### src/rtl/memarb_pkg.sv
// Shared types and constants for the SSRAM sequencer/arbiter.
package memarb_pkg;

  typedef enum logic [2:0] {IDLE, H0, H1, H2, ACK} memarb_state_t;

  typedef enum logic {OWN_CPU, OWN_CON} memarb_owner_t;

  // Half-select: bits [0:17] go out first, then bits [18:35].
  localparam logic HALF_HI = 1'b0;
  localparam logic HALF_LO = 1'b1;

  localparam int unsigned SSRAM_DW = 18;

endpackage

### src/rtl/memarb_sel.sv
// Grant selection: CPU priority with a bounded burst so the console cannot starve.
module memarb_sel
  import memarb_pkg::*;
#(
  parameter int unsigned CPU_BURST_MAX = 4
) (
  input  logic          clk,
  input  logic          rst,
  input  logic          cpuREQ,
  input  logic          conREQ,
  input  logic          idle,
  output logic          grantValid,
  output memarb_owner_t grantOwner
);

  localparam logic [3:0] BurstMax = 4'(CPU_BURST_MAX);

  logic [3:0] fairQ, fairD;

  // Combinational grant from the current requests and the burst counter.
  always_comb begin
    grantValid = cpuREQ | conREQ;
    grantOwner = OWN_CPU;
    if (conREQ && (!cpuREQ || fairQ == BurstMax)) begin
      grantOwner = OWN_CON;
    end
  end

  // Burst counter: counts CPU grants made while the console waits.
  always_comb begin
    fairD = fairQ;
    if (idle) begin
      if (!conREQ || grantOwner == OWN_CON) begin
        fairD = '0;
      end else if (cpuREQ && fairQ != BurstMax) begin
        fairD = fairQ + 4'd1;
      end
    end
  end

  // Burst counter register.
  always_ff @(posedge clk or negedge rst) begin
    if (!rst) begin
      fairQ <= '0;
    end else begin
      fairQ <= fairD;
    end
  end

endmodule

### src/rtl/ssram_arb.sv
// Two-word-burst SSRAM sequencer shared by the CPU and console ports.
// Optional grant/wait statistics are built when MEMARB_STATS_EN is defined.
module ssram_arb
  import memarb_pkg::*;
#(
  parameter int unsigned AW            = 20,
  parameter int unsigned CPU_BURST_MAX = 4
) (
  input  logic                clk,
  input  logic                rst,
  input  logic                cpuREQ,
  input  logic                cpuWR,
  input  logic [AW-1:0]       cpuADDR,
  input  logic [35:0]         cpuDATAI,
  output logic                cpuACK,
  output logic [35:0]         cpuDATAO,
  input  logic                conREQ,
  input  logic                conWR,
  input  logic [AW-1:0]       conADDR,
  input  logic [35:0]         conDATAI,
  output logic                conACK,
  output logic [35:0]         conDATAO,
  output logic                busy,
  output logic [AW+1:0]       ssramA,
  output logic                ssramWE_N,
  output logic                ssramADV,
  output logic [SSRAM_DW-1:0] ssramDO,
  output logic                ssramOE,
  input  logic [SSRAM_DW-1:0] ssramDI,
  output logic [31:0]         statCPU,
  output logic [31:0]         statCON,
  output logic [31:0]         statWAIT
);

  memarb_state_t      stateQ, stateD;
  memarb_owner_t      ownerQ, grantOwner;
  logic               grantValid;
  logic               idleStb;
  logic               wrQ;
  logic [AW-1:0]      addrQ;
  logic [35:0]        dataQ;
  logic [SSRAM_DW-1:0] rdHiQ;
  logic [35:0]        cpuDataQ, conDataQ;

  assign idleStb  = (stateQ == IDLE);
  assign ssramADV = 1'b0;
  assign busy     = !idleStb;
  assign cpuDATAO = cpuDataQ;
  assign conDATAO = conDataQ;

  memarb_sel #(
    .CPU_BURST_MAX(CPU_BURST_MAX)
  ) u_sel (
    .clk        (clk),
    .rst        (rst),
    .cpuREQ     (cpuREQ),
    .conREQ     (conREQ),
    .idle       (idleStb),
    .grantValid (grantValid),
    .grantOwner (grantOwner)
  );

  // Next-state: fixed five-cycle walk once a grant is made.
  always_comb begin
    stateD = stateQ;
    case (stateQ)
      IDLE:    if (grantValid) stateD = H0;
      H0:      stateD = H1;
      H1:      stateD = H2;
      H2:      stateD = ACK;
      ACK:     stateD = IDLE;
      default: stateD = IDLE;
    endcase
  end

  // Pad and handshake outputs decoded from the current state.
  always_comb begin
    ssramA    = '0;
    ssramWE_N = 1'b1;
    ssramOE   = 1'b0;
    ssramDO   = '0;
    cpuACK    = 1'b0;
    conACK    = 1'b0;
    case (stateQ)
      H0: begin
        ssramA = {1'b0, addrQ, HALF_HI};
        if (wrQ) begin
          ssramWE_N = 1'b0;
          ssramOE   = 1'b1;
          ssramDO   = dataQ[35:18];
        end
      end
      H1: begin
        ssramA = {1'b0, addrQ, HALF_LO};
        if (wrQ) begin
          ssramWE_N = 1'b0;
          ssramOE   = 1'b1;
          ssramDO   = dataQ[17:0];
        end
      end
      ACK: begin
        cpuACK = (ownerQ == OWN_CPU);
        conACK = (ownerQ == OWN_CON);
      end
      default: ;
    endcase
  end

  // State, request latch and read-data capture.
  always_ff @(posedge clk or negedge rst) begin
    if (!rst) begin
      stateQ   <= IDLE;
      ownerQ   <= OWN_CPU;
      wrQ      <= 1'b0;
      addrQ    <= '0;
      dataQ    <= '0;
      rdHiQ    <= '0;
      cpuDataQ <= '0;
      conDataQ <= '0;
    end else begin
      stateQ <= stateD;
      if (idleStb && grantValid) begin
        ownerQ <= grantOwner;
        wrQ    <= (grantOwner == OWN_CPU) ? cpuWR    : conWR;
        addrQ  <= (grantOwner == OWN_CPU) ? cpuADDR  : conADDR;
        dataQ  <= (grantOwner == OWN_CPU) ? cpuDATAI : conDATAI;
      end
      if (stateQ == H1 && !wrQ) begin
        rdHiQ <= ssramDI;
      end
      // Second half lands straight in the owner's output so it is valid during ACK.
      if (stateQ == H2 && !wrQ) begin
        if (ownerQ == OWN_CPU) cpuDataQ <= {rdHiQ, ssramDI};
        else                   conDataQ <= {rdHiQ, ssramDI};
      end
    end
  end

`ifdef MEMARB_STATS_EN
  logic [31:0] statCpuQ, statConQ, statWaitQ;

  // Saturating grant and console-wait counters.
  always_ff @(posedge clk or negedge rst) begin
    if (!rst) begin
      statCpuQ  <= '0;
      statConQ  <= '0;
      statWaitQ <= '0;
    end else begin
      if (idleStb && grantValid) begin
        if (grantOwner == OWN_CPU && statCpuQ != '1) statCpuQ <= statCpuQ + 32'd1;
        if (grantOwner == OWN_CON && statConQ != '1) statConQ <= statConQ + 32'd1;
      end
      if (conREQ && !(stateQ == ACK && ownerQ == OWN_CON) && statWaitQ != '1) begin
        statWaitQ <= statWaitQ + 32'd1;
      end
    end
  end

  assign statCPU  = statCpuQ;
  assign statCON  = statConQ;
  assign statWAIT = statWaitQ;
`else
  assign statCPU  = '0;
  assign statCON  = '0;
  assign statWAIT = '0;
`endif

endmodule
### config.mk
export PLATFORM = asap7
export DESIGN_NAME = ssram_arb
export DESIGN_NICKNAME = d
export VERILOG_FILES = /design/src/rtl/memarb_pkg.sv /design/src/rtl/memarb_sel.sv /design/src/rtl/ssram_arb.sv
export SDC_FILE = /design/constraint.sdc
export NUM_CORES = 1
export LEC_CHECK = 0
export BUFFER_PORTS_ARGS = -buffer_cell BUFx2_ASAP7_75t_R
export CAP_MARGIN = 20
export CORE_ASPECT_RATIO = 0.9
export CORE_MARGIN = 1.2
export CORE_UTILIZATION = 35
export CORNER = BC
export CTS_CLUSTER_DIAMETER = 25
export DETAILED_ROUTE_END_ITERATION = 8
export GPL_ROUTABILITY_DRIVEN = 0
export PLACE_DENSITY = 0.61
export RECOVER_POWER = 100
export SETUP_SLACK_MARGIN = 50.0
export SYNTH_ARGS = -nofsm -noshare
export SYNTH_HDL_FRONTEND = slang
export SYNTH_SLANG_ARGS = --single-unit
### constraint.sdc
# times in ps, capacitances in fF
create_clock -name clk -period 290 [get_ports clk]
set_clock_uncertainty 10 [all_clocks]
set_input_delay 58 -clock clk [delete_from_list [all_inputs] [get_ports clk]]
set_output_delay 58 -clock clk [all_outputs]
set_load 1 [all_outputs]
==> out/results.ini <==
[grt]
grt_pass1_vias = 8932
track_usage_pct = 8.54
grt_max_degree = 55
overflow = 0
grt_pass1_wl_mm = 5.05

[synth]
synth-main-ff-cell = DFFASRHQNx1
avgSynthCellArea_sq_um = 0.133
ys_seq_area_share_pct = 45.6
yosysMostFrequentCell = DFFASRHQNx1
synth-xor-area-share_pct = 0.124
synth_warnings = 1
synth_compound_gate_area_share_pct = 24.4
yosysTopAreaCell = DFFASRHQNx1
synth_common_cells = DFFASRHQNx1 (155), BUFx2 (146), INVx1 (140), AO21x1 (113), NAND2x1 (95)
ys_top_cells_by_area = DFFASRHQNx1 (46%), BUFx2 (8.3%), AO21x1 (7.7%), OA21x2 (7.4%), AOI22x1 (6.4%)
synth_comb_area_leader = compound AO/OA/AOI/OAI gates
post_synth_num_cell_types = 28
async_reset_ff_share_pct = 100
synthAdderAreaFrac_pct = 0
synth-simple-area-share_pct = 15.1
synth-seq-cells = 155
synth_area_sq_um = 129
syn-instance-count = 970
synth_top_area_share_pct = 45.6

[timing]
fin_crit_sh_pct = 101
setup_slack_ps = -3.36
hold_violations = 0
worst-slew-pin-transition_ps = 154
rsz0062_at_grt = true
post-route-min-period_ps = 293
fmax_mhz = 3410
final-setup-viol-count = 26
hold_slack_ps = 3.65
tns_ps = -40.1
relSlewSlack_pct = 51.7
slew_violations = 0

[floorplanning]
initial_core_util_pct = 35.9
die_y_um = 20.6
ioPinCount = 350
row_count = 66
die_x_um = 22.6
core_area_sq_um = 359
dieArea_sq_um = 466

[final_layout]
final_net_count = 1534
layout-drive-gt1-share_pct = 38.1
stdcell_count = 1543
num_antenna_cells = 0
area_growth_pct = 27.7

[cts]
htree_levels = 4
clk_latency_ps = 66
clock_path_buffers = 2
root_buffer = BUFx4
cts_made_buffers = 17
clkTransAtPathRegs_ps = 14
cts_tree = done
clock_sinks = 155

[run]
drv_cap = 0

[worst_setup_path]
crit_path_start_kind = register
cp.arrival_ps = 225
r2r_slack_ps = 54
r2r-end = addrQ[3]
r2r-start = stateQ[0]
cp_max_fo = 9
cp.required_ps = 222
rr_worst_depth = 9
worstSetupEndpointType = output port
crit_type = register to output port

[outcome]
violations = negative setup slack
status = finished, violations left

[place]
portBuffers = 251
hpwl_mm = 2.46
placed_cells = 1464

[detailed_routing]
drc_errors = 0
vias = 9784
drtPass1Iterations = 4
via_per_inst = 6.34
wl_m2_mm = 1.32
wl_m4_um = 368
drt_iter0_markers = 235
wirelength_mm = 3.37
avgRoutedWirePerCell_um = 2.18
dr_wl_m3_mm = 1.47
drtAntennaViolNets = 0

[worst_hold_path]
worstHoldStart = cpuADDR[18]
hold_class = input pin to register
holdPathStages = 4
hold_path_end = addrQ[18]

[power]
leakage_nw = 81.3
peakVddDrop_mv = 6.86
p_per_area_nw_per_um2 = 30800

-- layer usage --
| layer | GRT usage (%) | share of wire [%] | vias up |
|---|---|---|---|
| M5 | 3.58 | 6.3 | 0 |
| M3 | 14.8 | 44 | 729 |
| M7 | 0 | 0 | - |
| M2 | 20.3 | 39 | 5194 |
| M1 | - | - | 3619 |
| M6 | 0 | 0 | 0 |
| M4 | 3.79 | 11 | 242 |
-- through the flow --
| stage | area [sq um] | utilization [%] | worst slack, ps | total power [W] |
|---|---|---|---|---|
| after floorplan | 140 | - | 58.0 | 0.00332 |
| after global placement | 152 | 42.5 | 34.5 | 0.00390 |
| after detailed placement | 152 | 42.5 | 31.8 | 0.00391 |
| after CTS | 162 | 45.2 | -4.54 | 0.00493 |
| after global routing | 165 | 45.9 | -11.9 | 0.00528 |
| final | 165 | 45.9 | -3.36 | 0.00507 |
-- cell families after synthesis --
logic type / count (synthesis)
AOI/OAI and AO/OA: 288
xor gates and xnor gates: 1
buffers and inverters: 310
DFF: 155
other: 2
and+or+nand+nor: 214
-- layout by cell type (no fill, tap or decap), types with 58 or more instances in the layout --
cell type    count
OA21x2          94
DFFASRHQNx1    155
AND2x2          58
NAND2x1         94
INVx1          137
TIELOx1         98
TIEHIx1        155
BUFx2          233
AO21x1         113
BUFx3           64
-- worst max-delay path by stage --
stage / end / slack [ps] / depth (start not counted) / from
3_5_place_dp: ssramDO[10] / 32 / 6 / stateQ[0]
6_report: ssramDO[15] / -3 / 6 / stateQ[0]
5_1_grt: ssramA[5] / -12 / 6 / stateQ[1]
4_1_cts: ssramDO[10] / -5 / 6 / stateQ[0]
3_3_place_gp: ssramDO[3] / 34 / 6 / stateQ[0]
2_1_floorplan: ssramDO[10] / 58 / 7 / stateQ[2]
-- registers in the layout (all words and copies together), names as in the netlist --
signal	flops
conDATAO	36
cpuDATAO	36
dataQ	36
addrQ	20
rdHiQ	18
u_sel.fairQ	4
stateQ	3
ownerQ	1
wrQ	1
-- layout make-up --
cell class,instances,area [sq um]
fillers,1930,194
flip-flops and latches,155,58.8
multi-input cells,503,51.8
repair buffers,324,27.2
tie cells,253,11.1
inverters,144,6.44
clock buffers,22,4.37
well taps,132,3.85
clock inverters,10,1.14
-- critical path: stages, from the launching register on --
cell and delay, ps:
DFFASRHQNx1 46, BUFx3 19, OR3x2 30, BUFx6f 21
OAI22x1 12, AND2x2 17, BUFx3 12
-- timing repair --
item	4_1_cts	5_1_grt
cloned	4	4
hold endpoints to repair	29	0
pin swaps	0	6
resized for setup	65	46
hold buffers	19	0
endpoints found under the setup margin	44	101
setup buffers	11	9
-- power by group --
group | switching, W | internal (W)
Sequential | 0.000313 | 0.00137
Combinational | 0.00122 | 0.00138
Clock | 0.000341 | 0.000445
Note: power is estimated with default switching activity, not from simulation.
